`config.mk`:
```
export PLATFORM = ihp-sg13g2
export DESIGN_NAME = uart_rx_fifo_flat
export DESIGN_NICKNAME = d
export VERILOG_FILES = /design/src/rtl/uart_rx_fifo_if.sv /design/src/rtl/uart_rx_fifo.sv /design/src/flat_wrapper.sv
export SDC_FILE = /design/constraint.sdc
export NUM_CORES = 1
export LEC_CHECK = 0
export ABC_AREA = 1
export BUFFER_PORTS_ARGS = -buffer_cell sg13g2_buf_1
export CAP_MARGIN = 10
export CORE_ASPECT_RATIO = 1.5
export CORE_MARGIN = 20
export CORE_UTILIZATION = 55
export DETAILED_ROUTE_END_ITERATION = 16
export PLACE_DENSITY = 0.83
export SLEW_MARGIN = 20
export SYNTH_ARGS = -nofsm -noshare
export SYNTH_HDL_FRONTEND = slang
export SYNTH_SLANG_ARGS = --single-unit
```
`constraint.sdc`:
```
create_clock -name clk -period 1.5 [get_ports clk]
set_clock_uncertainty 0.05 [all_clocks]
set_input_delay 0.3 -clock clk [delete_from_list [all_inputs] [get_ports clk]]
set_output_delay 0.3 -clock clk [all_outputs]
set_load 0.05 [all_outputs]
```
`src/rtl/uart_rx_fifo_if.sv`:
```
// Consumer-side stream of the UART receiver: FIFO head data with valid/ready.
interface uart_rx_fifo_if #(
  parameter int unsigned DATA_BITS = 8
);
  logic [DATA_BITS-1:0] rxData;
  logic                 rxParityErr;
  logic                 rxValid;
  logic                 rxReady;

  modport master (output rxData, output rxParityErr, output rxValid, input rxReady);
  modport slave  (input rxData, input rxParityErr, input rxValid, output rxReady);
endinterface

```
`src/rtl/uart_rx_fifo.sv`:
```
// UART receiver with configurable data/parity/stop bits, error detection and a show-ahead
// FIFO drained over a valid/ready stream.
// Optional: define UART_RX_MAJORITY_EN for 2-of-3 majority voting around each bit centre.
module uart_rx_fifo #(
  parameter int unsigned CLK_FREQ   = 100_000_000,
  parameter int unsigned BAUD_RATE  = 115200,
  parameter int unsigned DATA_BITS  = 8,
  parameter int unsigned PARITY     = 0,
  parameter int unsigned STOP_BITS  = 1,
  parameter int unsigned FIFO_DEPTH = 4
) (
  input  logic                        clk,
  input  logic                        rstN,
  input  logic                        rx,
  uart_rx_fifo_if.master              rxIf,
  output logic                        frameErr,
  output logic                        overrun,
  output logic                        busy,
  output logic [$clog2(FIFO_DEPTH):0] fifoCount
);
  localparam int unsigned BAUD_DIV = CLK_FREQ / BAUD_RATE;
  localparam int unsigned CNT_W    = $clog2(BAUD_DIV);
  localparam int unsigned AW       = $clog2(FIFO_DEPTH);
`ifdef UART_RX_MAJORITY_EN
  localparam int unsigned Q = BAUD_DIV / 8;
`else
  localparam int unsigned Q = 0;
`endif
  // Decision points: start bit at its centre (+Q), later bits one full bit period apart.
  localparam int unsigned START_DEC = BAUD_DIV / 2 - 1 + Q;
  localparam int unsigned BIT_DEC   = BAUD_DIV - 1;

  typedef enum logic [2:0] {StIdle, StStart, StData, StParity, StStop} state_e;

  state_e             stateQ, stateD;
  logic [CNT_W-1:0]   cntQ, cntD, decPt;
  logic [3:0]         bitCntQ, bitCntD;
  logic [DATA_BITS-1:0] shQ, shD;
  logic               perrQ, perrD;
  logic               rxMeta, rxS, decide, bitVal;
  logic               frameDone, frameBad;
  logic               frameErrQ, overrunQ;

  logic [DATA_BITS:0] mem [FIFO_DEPTH];
  logic [DATA_BITS:0] head;
  logic [AW-1:0]      wrPtrQ, rdPtrQ;
  logic [AW:0]        countQ;
  logic               valid, full, push, pop;

  // Two-flop synchroniser for the asynchronous serial input; idles high.
  always_ff @(posedge clk or negedge rstN) begin
    if (!rstN) begin
      rxMeta <= 1'b1;
      rxS    <= 1'b1;
    end else begin
      rxMeta <= rx;
      rxS    <= rxMeta;
    end
  end

  assign decPt  = (stateQ == StStart) ? CNT_W'(START_DEC) : CNT_W'(BIT_DEC);
  assign decide = (cntQ == decPt);

`ifdef UART_RX_MAJORITY_EN
  logic s0Q, s1Q;
  // Capture the two early votes at -Q and 0 relative to the bit centre.
  always_ff @(posedge clk or negedge rstN) begin
    if (!rstN) begin
      s0Q <= 1'b1;
      s1Q <= 1'b1;
    end else begin
      if (cntQ == decPt - CNT_W'(2 * Q)) s0Q <= rxS;
      if (cntQ == decPt - CNT_W'(Q))     s1Q <= rxS;
    end
  end
  assign bitVal = (s0Q & s1Q) | (s0Q & rxS) | (s1Q & rxS);
`else
  assign bitVal = rxS;
`endif

  // Receive FSM state and datapath registers.
  always_ff @(posedge clk or negedge rstN) begin
    if (!rstN) begin
      stateQ    <= StIdle;
      cntQ      <= '0;
      bitCntQ   <= '0;
      shQ       <= '0;
      perrQ     <= 1'b0;
      frameErrQ <= 1'b0;
      overrunQ  <= 1'b0;
    end else begin
      stateQ    <= stateD;
      cntQ      <= cntD;
      bitCntQ   <= bitCntD;
      shQ       <= shD;
      perrQ     <= perrD;
      frameErrQ <= frameBad;
      overrunQ  <= frameDone & full & ~pop;
    end
  end

  // Next-state logic; a frame resolves on its last stop decision and returns straight to idle.
  always_comb begin
    stateD    = stateQ;
    cntD      = cntQ + 1'b1;
    bitCntD   = bitCntQ;
    shD       = shQ;
    perrD     = perrQ;
    frameDone = 1'b0;
    frameBad  = 1'b0;
    unique case (stateQ)
      StIdle: begin
        cntD = '0;
        if (!rxS) stateD = StStart;
      end
      StStart: begin
        if (decide) begin
          cntD    = '0;
          bitCntD = '0;
          perrD   = 1'b0;
          stateD  = bitVal ? StIdle : StData;
        end
      end
      StData: begin
        if (decide) begin
          cntD = '0;
          shD  = {bitVal, shQ[DATA_BITS-1:1]};
          if (bitCntQ == 4'(DATA_BITS - 1)) begin
            bitCntD = '0;
            stateD  = (PARITY != 0) ? StParity : StStop;
          end else begin
            bitCntD = bitCntQ + 4'd1;
          end
        end
      end
      StParity: begin
        if (decide) begin
          cntD   = '0;
          perrD  = ((^shQ) ^ bitVal) != logic'(PARITY == 1);
          stateD = StStop;
        end
      end
      StStop: begin
        if (decide) begin
          cntD = '0;
          if (!bitVal) begin
            frameBad = 1'b1;
            stateD   = StIdle;
          end else if (bitCntQ == 4'(STOP_BITS - 1)) begin
            frameDone = 1'b1;
            stateD    = StIdle;
          end else begin
            bitCntD = bitCntQ + 4'd1;
          end
        end
      end
      default: stateD = StIdle;
    endcase
  end

  assign valid = (countQ != '0);
  assign full  = (countQ == (AW + 1)'(FIFO_DEPTH));
  assign pop   = valid & rxIf.rxReady;
  // A full FIFO still accepts a frame when the head is popped in the same cycle.
  assign push  = frameDone & (~full | pop);

  // FIFO pointers and occupancy.
  always_ff @(posedge clk or negedge rstN) begin
    if (!rstN) begin
      wrPtrQ <= '0;
      rdPtrQ <= '0;
      countQ <= '0;
    end else begin
      if (push) wrPtrQ <= wrPtrQ + 1'b1;
      if (pop)  rdPtrQ <= rdPtrQ + 1'b1;
      case ({push, pop})
        2'b10:   countQ <= countQ + 1'b1;
        2'b01:   countQ <= countQ - 1'b1;
        default: countQ <= countQ;
      endcase
    end
  end

  // FIFO storage: {parityErr, data} per entry.
  always_ff @(posedge clk) begin
    if (push) mem[wrPtrQ] <= {perrQ, shQ};
  end

  // Head is gated by valid so stale storage never shows on the outputs.
  assign head             = mem[rdPtrQ];
  assign rxIf.rxValid     = valid;
  assign rxIf.rxData      = valid ? head[DATA_BITS-1:0] : '0;
  assign rxIf.rxParityErr = valid & head[DATA_BITS];
  assign frameErr         = frameErrQ;
  assign overrun          = overrunQ;
  assign busy             = (stateQ != StIdle);
  assign fifoCount        = countQ;
endmodule

```
`src/flat_wrapper.sv`:
```
// flat-port wrapper written by rule: the top's interface ports become plain ports
module uart_rx_fifo_flat 
#(
  parameter int unsigned CLK_FREQ   = 100_000_000,
  parameter int unsigned BAUD_RATE  = 115200,
  parameter int unsigned DATA_BITS  = 8,
  parameter int unsigned PARITY     = 0,
  parameter int unsigned STOP_BITS  = 1,
  parameter int unsigned FIFO_DEPTH = 4
)
  (clk, rstN, rx, frameErr, overrun, busy, fifoCount, rxIf_rxData, rxIf_rxParityErr, rxIf_rxValid, rxIf_rxReady);
  uart_rx_fifo_if #(.DATA_BITS(DATA_BITS)) rxIf_i ();
  input  logic clk;
  input  logic rstN;
  input  logic rx;
  output logic frameErr;
  output logic overrun;
  output logic busy;
  output logic [$clog2(FIFO_DEPTH):0] fifoCount;
  output wire logic [$bits(rxIf_i.rxData)-1:0] rxIf_rxData;
  output wire logic [$bits(rxIf_i.rxParityErr)-1:0] rxIf_rxParityErr;
  output wire logic [$bits(rxIf_i.rxValid)-1:0] rxIf_rxValid;
  input wire logic [$bits(rxIf_i.rxReady)-1:0] rxIf_rxReady;
  assign rxIf_rxData = rxIf_i.rxData;
  assign rxIf_rxParityErr = rxIf_i.rxParityErr;
  assign rxIf_rxValid = rxIf_i.rxValid;
  assign rxIf_i.rxReady = rxIf_rxReady;
  uart_rx_fifo #(.CLK_FREQ(CLK_FREQ), .BAUD_RATE(BAUD_RATE), .DATA_BITS(DATA_BITS), .PARITY(PARITY), .STOP_BITS(STOP_BITS), .FIFO_DEPTH(FIFO_DEPTH)) u_core (.clk(clk), .rstN(rstN), .rx(rx), .rxIf(rxIf_i), .frameErr(frameErr), .overrun(overrun), .busy(busy), .fifoCount(fifoCount));
endmodule
```
==> results of run 1 <==
## state kept, by name (all words and copies together), names as in the netlist, 2 cells and up
name,cells
u_core.wrPtrQ,2
u_core.fifoCount,3
u_core.bitCntQ,4
u_core.rdPtrQ,2
u_core.shQ,8
u_core.mem,36
u_core.cntQ,10
u_core.stateQ,3
## cell families after synthesis
family,count (synthesis),synth area share (%)
buffers and inverters,76,6.95
AO/OA/AOI/OAI,102,14.4
AND/OR/NAND/NOR,151,19.6
other,1,0.113
XOR/XNOR,13,2.94
flip-flops,73,55.7
multiplexers,1,0.283
## cell type report
class	count	area [sq um]	share of cell area [%]
Tie cell	36	261	3.28
Sequential cell	73	3590	45.0
Clock buffer	17	392	4.92
Clock inverter	7	38.1	0.478
Multi-Input combinational cell	267	2490	31.2
Timing Repair Buffer	73	816	10.2
Inverter	68	386	4.85
## worst paths after layout
| check | from | end | slack, ps | depth (start not counted) |
|---|---|---|---|---|
| setup / recovery | u_core.stateQ[0] | u_core.mem[3][6] | 50 | 12 |
| hold / removal | u_core.rxMeta | u_core.bitVal | 140 | 0 |
| setup reg to reg | u_core.stateQ[0] | u_core.mem[3][6] | 50 | 12 |
| hold reg to reg | u_core.rxMeta | u_core.bitVal | 140 | 0 |
| max in group asynchronous | rstN | u_core.fifoCount[0] | 760 | 3 |
| min in group asynchronous | rstN | u_core.overrun | 220 | 1 |
## through the flow
step | utilization, % | instances | hold WS, ps
finish | 70.6 | 541 | 143
global route | 70.6 | 541 | 157
CTS | 68.3 | 528 | 9.97
detailed placement | 63.9 | 502 | 139
global placement | 63.9 | 502 | 134
floorplan | - | 452 | 134
## cells in the final DEF (no fill, tap or decap), drive strengths merged
cell type,n
tiehi,36
nand3,6
nand4,3
xnor2,10
nor3,22
mux2,1
nand2b,2
inv,75
a21oi,40
nor2,38
dfrbpq,73
xor2,3
buf,89
nand2,74
nor2b,6
dlygate4sd3,1
o21ai,62
## timing repair
item | CTS | global route
hold buffers | 0 | 1
setup buffers | 2 | 12
gates resized for setup | 16 | 41
setup endpoints to repair | 28 | 48
hold endpoints to repair | 0 | 1
pin swaps | 1 | 12
## metal layers
| layer | vias to the layer above | GRT usage, % |
|---|---|---|
| Metal5 | - | 0 |
| Metal4 | 3 | 0 |
| Metal3 | 104 | 9.61 |
| Metal2 | 1359 | 21.1 |
| Metal1 | 1604 | - |
## report_power, final
group | internal (mW) | total [mW] | switching [mW]
sequential | 2.71 | 2.81 | 0.100
combinational | 0.760 | 1.90 | 1.14
clock | 0.817 | 1.35 | 0.529
==> results.md, run 1 <==
* Slew Limit Fails at 0
* Routed length on Metal4 at 846 um
* Nets at 540
* Post-synthesis register bit count at 73
* Global route total overflow at 0
* Failing checks: fanout limit
* Top cells by count, synth: dfrbpq_1, nand2_1, inv_1
* Final setup TNS at 0 ps
* Clock-pin slew reported for the worst setup and hold paths after clock tree synthesis at 30 ps
* TritonCTS clock tree: built
* Final hold violations at 0
* Area of the mapped netlist at 0.00642 sq mm
* Crit-path max cell delay at 200 ps
* Number of routed nets with antenna violations at 0
* Topmost layer with routed signal wires: Metal5
* Yosys warning total at 1
* Initial Utilization at 56.9%
* Critical path buffers and inverters at 3
* Unique masters post-synth at 20
* Routed Metal2 length at 6.78 mm
* Via total after detailed routing at 3070
* Hold crit path type: reg -> reg
* Final weighted congestion in routability-driven placement at 0.479
* Cell types occupying the most area after synthesis: dfrbpq_1, o21ai_1, nand2_1, inv_1, a21oi_1
* Core region area at 0.0113 sq mm
* Root buffer selected by CTS: buf_4
* Via-to-Cell Ratio at 5.67
* Metal3 Wirelength at 3.92 mm
* Width of the die at 128 um
* Overall Power at 6.05 mW
* Master of the slowest instance on the critical path: dfrbpq_2
* Ports placed on the boundary at 20
* Height of the die at 172 um
* Via count of the first global-routing pass at 2914
* Average wire per cell in the routed design at 21.4 um
* Worst setup margin at 50.4 ps
* Sort of element at the end of the critical path: flop
* Maximum buffer depth of the clock tree at 2
* Post-route cell area at 0.00797 sq mm
* RSZ-0062 raised after global routing: true
* Required @ worst endpoint at 1640 ps
* Worst Setup Slack post-DPL at -25.2 ps
* Maximum number of pins on one net before global-route repair at 17
* Filler cells at 508
* DRC marker count from the first detailed-route iteration at 149
* Global-route wire length before repair at 17.8 mm
* Number of max-fanout violations in the final report at 1
* Kind of launch point of the worst setup path: flop
* Primary FF master, synth: dfrbpq_1
* Gate count of the mapped netlist at 417
* Max Cap Violations at 0
* Crit-path cells: inv_4 -> nor3_2 -> nand2_1 -> nand2_2 -> nand2_2 -> nor3_2 -> nand2_2 -> buf_2 -> nor3_2 -> buf_2 -> nand2_2 -> o21ai_1
* Dominant cell by count in the synthesized netlist: dfrbpq_1
* FMAX at 690 MHz
* Placed instance area at 0.00721 sq mm
* Die area at 0.0221 sq mm
* Cell repeated most along the worst path: nand2_2
* Data arrival time of the critical path at 1590 ps
* TritonCTS Sinks at 73
* Peak fanout along the critical path at 4
* Final routed DRC violation total at 0
* Portion of the post-synthesis area used by sequential elements at 55.7%
* Share of cells above drive strength 1 at 17.0%
* Buffers on Ports at 19
* Worst slew pin tran at 305 ps
* Detailed-route wire length at 11.6 mm
* Inserted Diodes at 0
* VDD IR-drop max at 0.00586 V
* Period minus WS final at 1450 ps
* DP HPWL at 8.49 mm
* H-tree depth at 4
* Clock network latency to the later pin of the worst-skew pair at 330 ps
* Run status: finished, violations left
* Slew headroom at 87.8%
* Endpoints failing setup at 0
* Cell accounting for the most synthesized area: dfrbpq_1
* All-Layer GR Usage at 7.32%
* Area growth from synthesis to final layout at 24.1%
* Post-synthesis average cell area at 15.4 sq um
* Row Count at 34
* Antenna violations before repair at 0
* Areal power density over the cells at 759 mW/mm^2
* Share of the clock period used by the worst path at 96.6%
* Top Family by Delay on Critical Path: simple AND/OR/NAND/NOR gates
* Leakage component of the power at 263 nW
* Count of inserted tapcells at 0
* Fraction of synthesized cell area taken by the top area cell type at 55.7%
* Num CTS Buffers at 17
* First-pass iteration count of the detailed router at 4
* Worst setup path category: reg -> reg
No activity file was read; power rests on OpenSTA's default activity.
==> run 2, diff against run 1 <==
CORE_UTILIZATION = 60   (was 55)
PLACE_DENSITY = 0.89   (was 0.83)
==> run 2 against run 1 <==
Against the previous run:
- the run ends with fanout limit, setup timing unresolved
- sequential share of layout area shrank 1.5 points
- global-route usage increased by 0.83 points
- hold slack improved by 0.95 ps
- routed wire length rose by 30%
- design area grew 3.6%
- maximum frequency fell by 6.9%
- critical path depth rose by 3
- non-clock buffer count rose by 12
- cell count increased by 2.2%
- via count up 15%
- utilization grew 11 points
- combinational power increased by 21%
- critical path type unchanged
- largest cell class unchanged
- highest routed layer unchanged
==> results.md, run 2 (same netlist as run 1, synthesis figures left out) <==
* Run status: finished, violations left (unchanged)
* Failing checks: fanout limit, setup timing (was fanout limit)
* TritonCTS Sinks at 73 (unchanged)
* Commonest cells after routing, fill and taps aside: inv_1, dfrbpq_1, o21ai_1 (was inv_1, dfrbpq_1, nand2_1)
* FMAX at 642 MHz (was 690 MHz)
* Endpoints failing setup at 15 (was 0)
* Net load switching power at 1.97 mW (was 1.77 mW)
* Cell repeated most along the worst path: buf_1 (was nand2_2)
* Routed Metal2 length at 8.14 mm (was 6.78 mm)
* Topmost layer with routed signal wires: Metal5 (unchanged)
* Share of power burned in the clock network at 21.0% (was 22.2%)
* Global-route wire length before repair at 18.9 mm (was 17.8 mm)
* Sort of element at the end of the critical path: flop (unchanged)
* Top Family by Delay on Critical Path: buffers and inverters (was simple AND/OR/NAND/NOR gates)
* Share of the clock period used by the worst path at 104% (was 96.6%)
* Area of combinational cells with multiple inputs at 0.00256 sq mm (was 0.00249 sq mm)
* DP HPWL at 8.65 mm (was 8.49 mm)
* Number of routed nets with antenna violations at 0 (unchanged)
* Post-route cell area at 0.00826 sq mm (was 0.00797 sq mm)
* Cell total after placement at 500 (was 502)
* Row Count at 32 (was 34)
* Core region area at 0.0102 sq mm (was 0.0113 sq mm)
* Final hold violations at 0 (unchanged)
* Data arrival time of the critical path at 1720 ps (was 1590 ps)
* Width of the die at 124 um (was 128 um)
* Area growth from synthesis to final layout at 28.6% (was 24.1%)
* Critical path buffers and inverters at 14 (was 3)
* Metal3 Wirelength at 4.86 mm (was 3.92 mm)
* Number of max-fanout violations in the final report at 1 (unchanged)
* Slew headroom at 87.1% (was 87.8%)
* Largest Register: u_core.mem (unchanged)
* Inserted Diodes at 0 (unchanged)
* Share of cells above drive strength 1 at 20.3% (was 17.0%)
* Count of inserted tapcells at 0 (unchanged)
* Hold crit path type: reg -> reg (unchanged)
* Worst Setup Slack post-DPL at -29.0 ps (was -25.2 ps)
* Max Cap Violations at 0 (unchanged)
* VDD IR-drop max at 0.00735 V (was 0.00586 V)
* Kind of launch point of the worst setup path: flop (unchanged)
* Crit-path max cell delay at 230 ps (was 200 ps)
* Ports placed on the boundary at 20 (unchanged)
* Sequential power share at 43.6% (was 46.4%)
* Via-to-Cell Ratio at 6.41 (was 5.67)
* Storage cell area at 0.00359 sq mm (about the same)
* H-tree depth at 4 (unchanged)
* Num CTS Buffers at 17 (unchanged)
* Peak fanout along the critical path at 5 (was 4)
* Largest register FFs at 36 (unchanged)
* Biggest regs: u_core.mem: 36 flops, u_core.cntQ: 10 flops, u_core.shQ: 8 flops (unchanged)
* Worst slew pin tran at 324 ps (was 305 ps)
* Placed instance area at 0.00718 sq mm (was 0.00721 sq mm)
* Average wire per cell in the routed design at 27.1 um (was 21.4 um)
* Clock-pin slew reported for the worst setup and hold paths after clock tree synthesis at 40 ps (was 30 ps)
* Via count of the first global-routing pass at 2927 (was 2914)
* Leakage component of the power at 194 nW (was 263 nW)
* Global route total overflow at 0 (unchanged)
* Die area at 0.0207 sq mm (was 0.0221 sq mm)
* Share of total power in combinational logic at 35.5% (was 31.4%)
* Root buffer selected by CTS: buf_4 (unchanged)
* Nets at 552 (was 540)
* Final routed DRC violation total at 0 (unchanged)
* Switching Fraction at 30.5% (was 29.2%)
* Antenna violations before repair at 0 (unchanged)
* TritonCTS clock tree: built (unchanged)
* Most common library cell in the layout ignoring fill and taps: inv_1 (unchanged)
* Design internal power at 4.49 mW (was 4.28 mW)
* Required @ worst endpoint at 1670 ps (was 1640 ps)
* Clock network latency to the later pin of the worst-skew pair at 340 ps (was 330 ps)
* Maximum buffer depth of the clock tree at 2 (unchanged)
* Count of placed standard cells in the final layout, fillers left out at 553 (was 541)
* DRC marker count from the first detailed-route iteration at 336 (was 149)
* Areal power density over the cells at 783 mW/mm^2 (was 759 mW/mm^2)
* Worst setup margin at -57.2 ps (was 50.4 ps)
* Filler cells at 326 (was 508)
* Crit-path cells: buf_1 -> buf_1 -> buf_1 -> buf_1 -> buf_1 -> buf_1 -> buf_1 -> buf_1 -> buf_1 -> buf_1 -> buf_1 -> buf_1 -> buf_1 -> buf_1 -> xnor2_1 (was inv_4 -> nor3_2 -> nand2_1 -> nand2_2 -> nand2_2 -> nor3_2 -> nand2_2 -> buf_2 -> nor3_2 -> buf_2 -> nand2_2 -> o21ai_1)
* Detailed-route wire length at 15.0 mm (was 11.6 mm)
* Maximum number of pins on one net before global-route repair at 17 (unchanged)
* All-Layer GR Usage at 8.15% (was 7.32%)
* Via total after detailed routing at 3545 (was 3070)
* Final weighted congestion in routability-driven placement at 0.474 (was 0.479)
* Buffers on Ports at 19 (unchanged)
* Height of the die at 167 um (was 172 um)
* Initial Utilization at 63.2% (was 56.9%)
* Routed length on Metal4 at 1.96 mm (was 846 um)
* Worst setup path category: reg -> reg (unchanged)
* Period minus WS final at 1560 ps (was 1450 ps)
* Slew Limit Fails at 0 (unchanged)
* RSZ-0062 raised after global routing: true (unchanged)
* First-pass iteration count of the detailed router at 5 (was 4)
* Master of the slowest instance on the critical path: dfrbpq_2 (unchanged)
==> run 2: metal layers <==
metal	global-route usage, %	vias to the layer above
Metal1	-	1629
Metal2	24.5	1632
Metal3	9.80	282
Metal4	0.133	2
Metal5	0	-
==> run 2: power groups by stage <==
stage	Clock [mW]	Sequential, mW	Combinational, mW
finish	1.36	2.82	2.29
global route	1.43	2.83	2.43
CTS	1.34	2.79	1.81
detailed placement	0	2.81	1.69
global placement	0	2.80	1.64
floorplan	0	2.85	0.935
==> run 2: cell type report <==
cell class	count	share of cell area, %
flip-flops and latches	73	43.4
tie cells	36	3.16
multi-input cells	267	31.0
inverters	68	4.75
repair buffers	85	12.4
clock inverters	7	0.461
clock buffers	17	4.75
==> run 2: repair_timing <==
| action | CTS | global route |
|---|---|---|
| endpoints found under the hold margin | 0 | 1 |
| pin swaps | 5 | 16 |
| endpoints found under the setup margin | 23 | 50 |
| resized for setup | 26 | 62 |
| hold buffers | 0 | 1 |
| setup buffers | 0 | 28 |
==> run 2: metrics by stage <==
stage               hold WS (ps)  util [%]  total power [mW]  TNS (ps)
detailed placement           134      70.7              4.50     -74.8
floorplan                    134         -              3.78         0
global placement             135      70.7              4.44         0
global route                 147      81.3              6.69     -2740
CTS                         5.98      75.9              5.94    -0.471
finish                       144      81.3              6.47      -210
==> run 2: worst reg2reg max path: cells and delay by family, from the launching register on <==
kind | cells | stage delay (ps)
buffers and inverters | 14 | 1070
flip-flops | 1 | 230
XOR/XNOR | 1 | 90
==> run 2: worst paths after layout <==
kind | from | to | slack (ps) | cells past startpoint
setup / recovery | u_core.rdPtrQ[1] | u_core.rdPtrQ[1] | -60 | 15
hold / removal | u_core.rxMeta | u_core.bitVal | 140 | 0
setup reg to reg | u_core.rdPtrQ[1] | u_core.rdPtrQ[1] | -60 | 15
hold reg to reg | u_core.rxMeta | u_core.bitVal | 140 | 0
max in group asynchronous | rstN | u_core.frameErr | 840 | 3
min in group asynchronous | rstN | u_core.cntQ[4] | 240 | 1
==> run 3, diff against run 2 <==
PLACE_DENSITY = 0.92   (was 0.89)
==> run 3 against run 2 <==
Against the previous run:
- the run still ends with fanout limit, setup timing unresolved
- design area decreased by 1.6%
- via count is 0.56% lower
- count of clock-buffer cells in the layout unchanged
- utilization shrank 1.3 points
- die area unchanged
- total power down 3.3%
- cell count fell by 2.2%
- first-iteration DRC count down 13%
- sequential power about the same
- sequential cell count is the same
- critical path depth is 3 lower
- largest cell class unchanged
==> results.md, run 3 (same netlist as run 1, synthesis figures left out) <==
* Run status: finished, violations left (unchanged)
* Failing checks: fanout limit, setup timing (unchanged)
* Initial Utilization at 63.2% (unchanged)
* R2r startpoint: u_core.cntQ[7] (was u_core.rdPtrQ[1])
* Commonest cells after routing, fill and taps aside: inv_1, dfrbpq_1, o21ai_1 (unchanged)
* Areal power density over the cells at 770 mW/mm^2 (was 783 mW/mm^2)
* All-Layer GR Usage at 8.66% (was 8.15%)
* Utilization of the core after routing at 79.9% (was 81.3%)
* Global-route wire length before repair at 20.2 mm (was 18.9 mm)
* TritonCTS Sinks at 73 (unchanged)
* Worst setup path category: reg -> reg (unchanged)
* Metal2 layer usage reported by global route at 25.0% (was 24.5%)
* Row Count at 32 (unchanged)
* Die area at 0.0207 sq mm (unchanged)
* Height of the die at 167 um (unchanged)
* GRT busiest layer: Metal2 (unchanged)
* Filler cells at 334 (was 326)
* Clock-pin slew reported for the worst setup and hold paths after clock tree synthesis at 40 ps (about the same)
* Cell total after placement at 499 (was 500)
* VDD IR-drop max at 0.0179 V (was 0.00735 V)
* Metal4 usage in global routing at 1.31% (was 0.133%)
* First-pass iteration count of the detailed router at 5 (unchanged)
* Endpoints failing setup at 33 (was 15)
* Final routed DRC violation total at 0 (unchanged)
* Final hold violations at 0 (unchanged)
* FMAX at 627 MHz (was 642 MHz)
* DRC marker count from the first detailed-route iteration at 294 (was 336)
* H-tree depth at 4 (unchanged)
* Area growth from synthesis to final layout at 26.5% (was 28.6%)
* Slew Limit Fails at 0 (unchanged)
* Via-to-Cell Ratio at 6.52 (was 6.41)
* Maximum number of pins on one net before global-route repair at 17 (unchanged)
* Share of the clock period used by the worst path at 106% (was 104%)
* Slew headroom at 89.5% (was 87.1%)
* Via total after detailed routing at 3525 (was 3545)
* Data arrival time of the critical path at 1730 ps (was 1720 ps)
* Metal3 routing resource usage after global routing at 10.3% (was 9.80%)
* Most common library cell in the layout ignoring fill and taps: inv_1 (unchanged)
* Storage cell area at 0.00359 sq mm (about the same)
* Worst slew pin tran at 263 ps (was 324 ps)
* Biggest regs: u_core.mem: 36 flops, u_core.cntQ: 10 flops, u_core.shQ: 8 flops (unchanged)
* Number of routed nets with antenna violations at 0 (unchanged)
* Sort of element at the end of the critical path: flop (unchanged)
* Global route total overflow at 0 (unchanged)
* Root buffer selected by CTS: buf_4 (unchanged)
* FF-to-FF End: u_core.mem[0][0] (was u_core.rdPtrQ[1])
* Share of cells above drive strength 1 at 20.5% (was 20.3%)
* Num CTS Buffers at 17 (unchanged)
* Count of placed standard cells in the final layout, fillers left out at 541 (was 553)
* CP Capture Point: u_core.mem[0][0] (was u_core.rdPtrQ[1])
* Reg2Reg Setup Slack at -90 ps (was -60 ps)
* Antenna violations before repair at 0 (unchanged)
* Buffers on Ports at 19 (unchanged)
* Ports placed on the boundary at 20 (unchanged)
* Required @ worst endpoint at 1630 ps (was 1670 ps)
* Kind of launch point of the worst setup path: flop (unchanged)
* Max Cap Violations at 0 (unchanged)
* DP HPWL at 8.48 mm (was 8.65 mm)
* Maximum buffer depth of the clock tree at 2 (unchanged)
* Width of the die at 124 um (unchanged)
* Worst R2R Path Depth at 12 (was 15)
* Period minus WS final at 1590 ps (was 1560 ps)
* Core region area at 0.0102 sq mm (unchanged)
* TritonCTS clock tree: built (unchanged)
* Overall Power at 6.26 mW (was 6.47 mW)
* Start point of the critical path: u_core.cntQ[7] (was u_core.rdPtrQ[1])
* RSZ-0062 raised after global routing: true (unchanged)
* Worst setup margin at -94.7 ps (was -57.2 ps)
* Post-route cell area at 0.00812 sq mm (was 0.00826 sq mm)
* Average wire per cell in the routed design at 27.5 um (was 27.1 um)
* Leakage component of the power at 201 nW (was 194 nW)
* Final setup TNS at -1480 ps (was -210 ps)
* Inserted Diodes at 0 (unchanged)
* Detailed-route wire length at 14.9 mm (was 15.0 mm)
* Hold crit path type: reg -> reg (unchanged)
* Largest register FFs at 36 (unchanged)
* Largest Register: u_core.mem (unchanged)
* Via count of the first global-routing pass at 3078 (was 2927)
* Nets at 540 (was 552)
* Count of inserted tapcells at 0 (unchanged)
* Number of max-fanout violations in the final report at 1 (unchanged)
* Area of combinational cells with multiple inputs at 0.00256 sq mm (about the same)
* Placed instance area at 0.00707 sq mm (was 0.00718 sq mm)
* Final weighted congestion in routability-driven placement at 0.481 (was 0.474)
* Peak fanout along the critical path at 8 (was 5)
* Clock network latency to the later pin of the worst-skew pair at 330 ps (was 340 ps)
-- run 3: where the power goes --
| part | switching (mW) | internal (mW) | total, mW |
|---|---|---|---|
| registers | 0.103 | 2.71 | 2.81 |
| logic | 1.26 | 0.826 | 2.08 |
| clock network | 0.547 | 0.817 | 1.36 |
| total | 1.91 | 4.35 | 6.26 |
-- run 3: critical path, cell delays in order, from the launching register on --
cell and delay [ps]:
dfrbpq_1 210, nor2_1 70, nand3_1 110, nor2_1 100
nor2_1 80, nor3_2 150, nand2_2 120, buf_8 120
buf_1 80, nor3_2 90, buf_2 130, nand2_1 60
o21ai_1 80
-- run 3: timing repair --
item,in CTS,in global routing
gates resized for setup,38,65
hold buffers,0,1
cloned,0,0
setup endpoints to repair,28,51
pin swaps,1,11
hold endpoints to repair,0,1
setup buffers,1,16
-- run 3: worst min-delay path by stage --
stage	start	endpoint	slack, ps	cells after the start
after global routing	u_core.rxMeta	u_core.bitVal	150	0
final	u_core.rxMeta	u_core.bitVal	140	0
after detailed placement	u_core.rxMeta	u_core.bitVal	130	0
after floorplan	u_core.rxMeta	u_core.bitVal	130	0
after global placement	u_core.rxMeta	u_core.bitVal	130	0
after CTS	rx	u_core.rxMeta	4	2
-- run 3: layout make-up --
cell class | count | area share [%]
flip-flops and latches | 73 | 44.1
inverters | 68 | 4.78
multi-input cells | 267 | 31.6
clock inverters | 7 | 0.469
clock buffers | 17 | 4.83
repair buffers | 73 | 11.0
tie cells | 36 | 3.22
-- run 3: per-layer routing --
metal / vias up / wire length (um)
Metal5: - / 38
Metal4: 6 / 2210
Metal3: 271 / 4730
Metal2: 1642 / 7920
Metal1: 1606 / -
-- run 3: metrics by stage --
| step | setup WS, ps | hold slack, ps |
|---|---|---|
| floorplan | 20.3 | 134 |
| global placement | 99.7 | 135 |
| detailed placement | -6.39 | 134 |
| CTS | 3.45 | 3.54 |
| global route | -190 | 147 |
| finish | -94.7 | 143 |
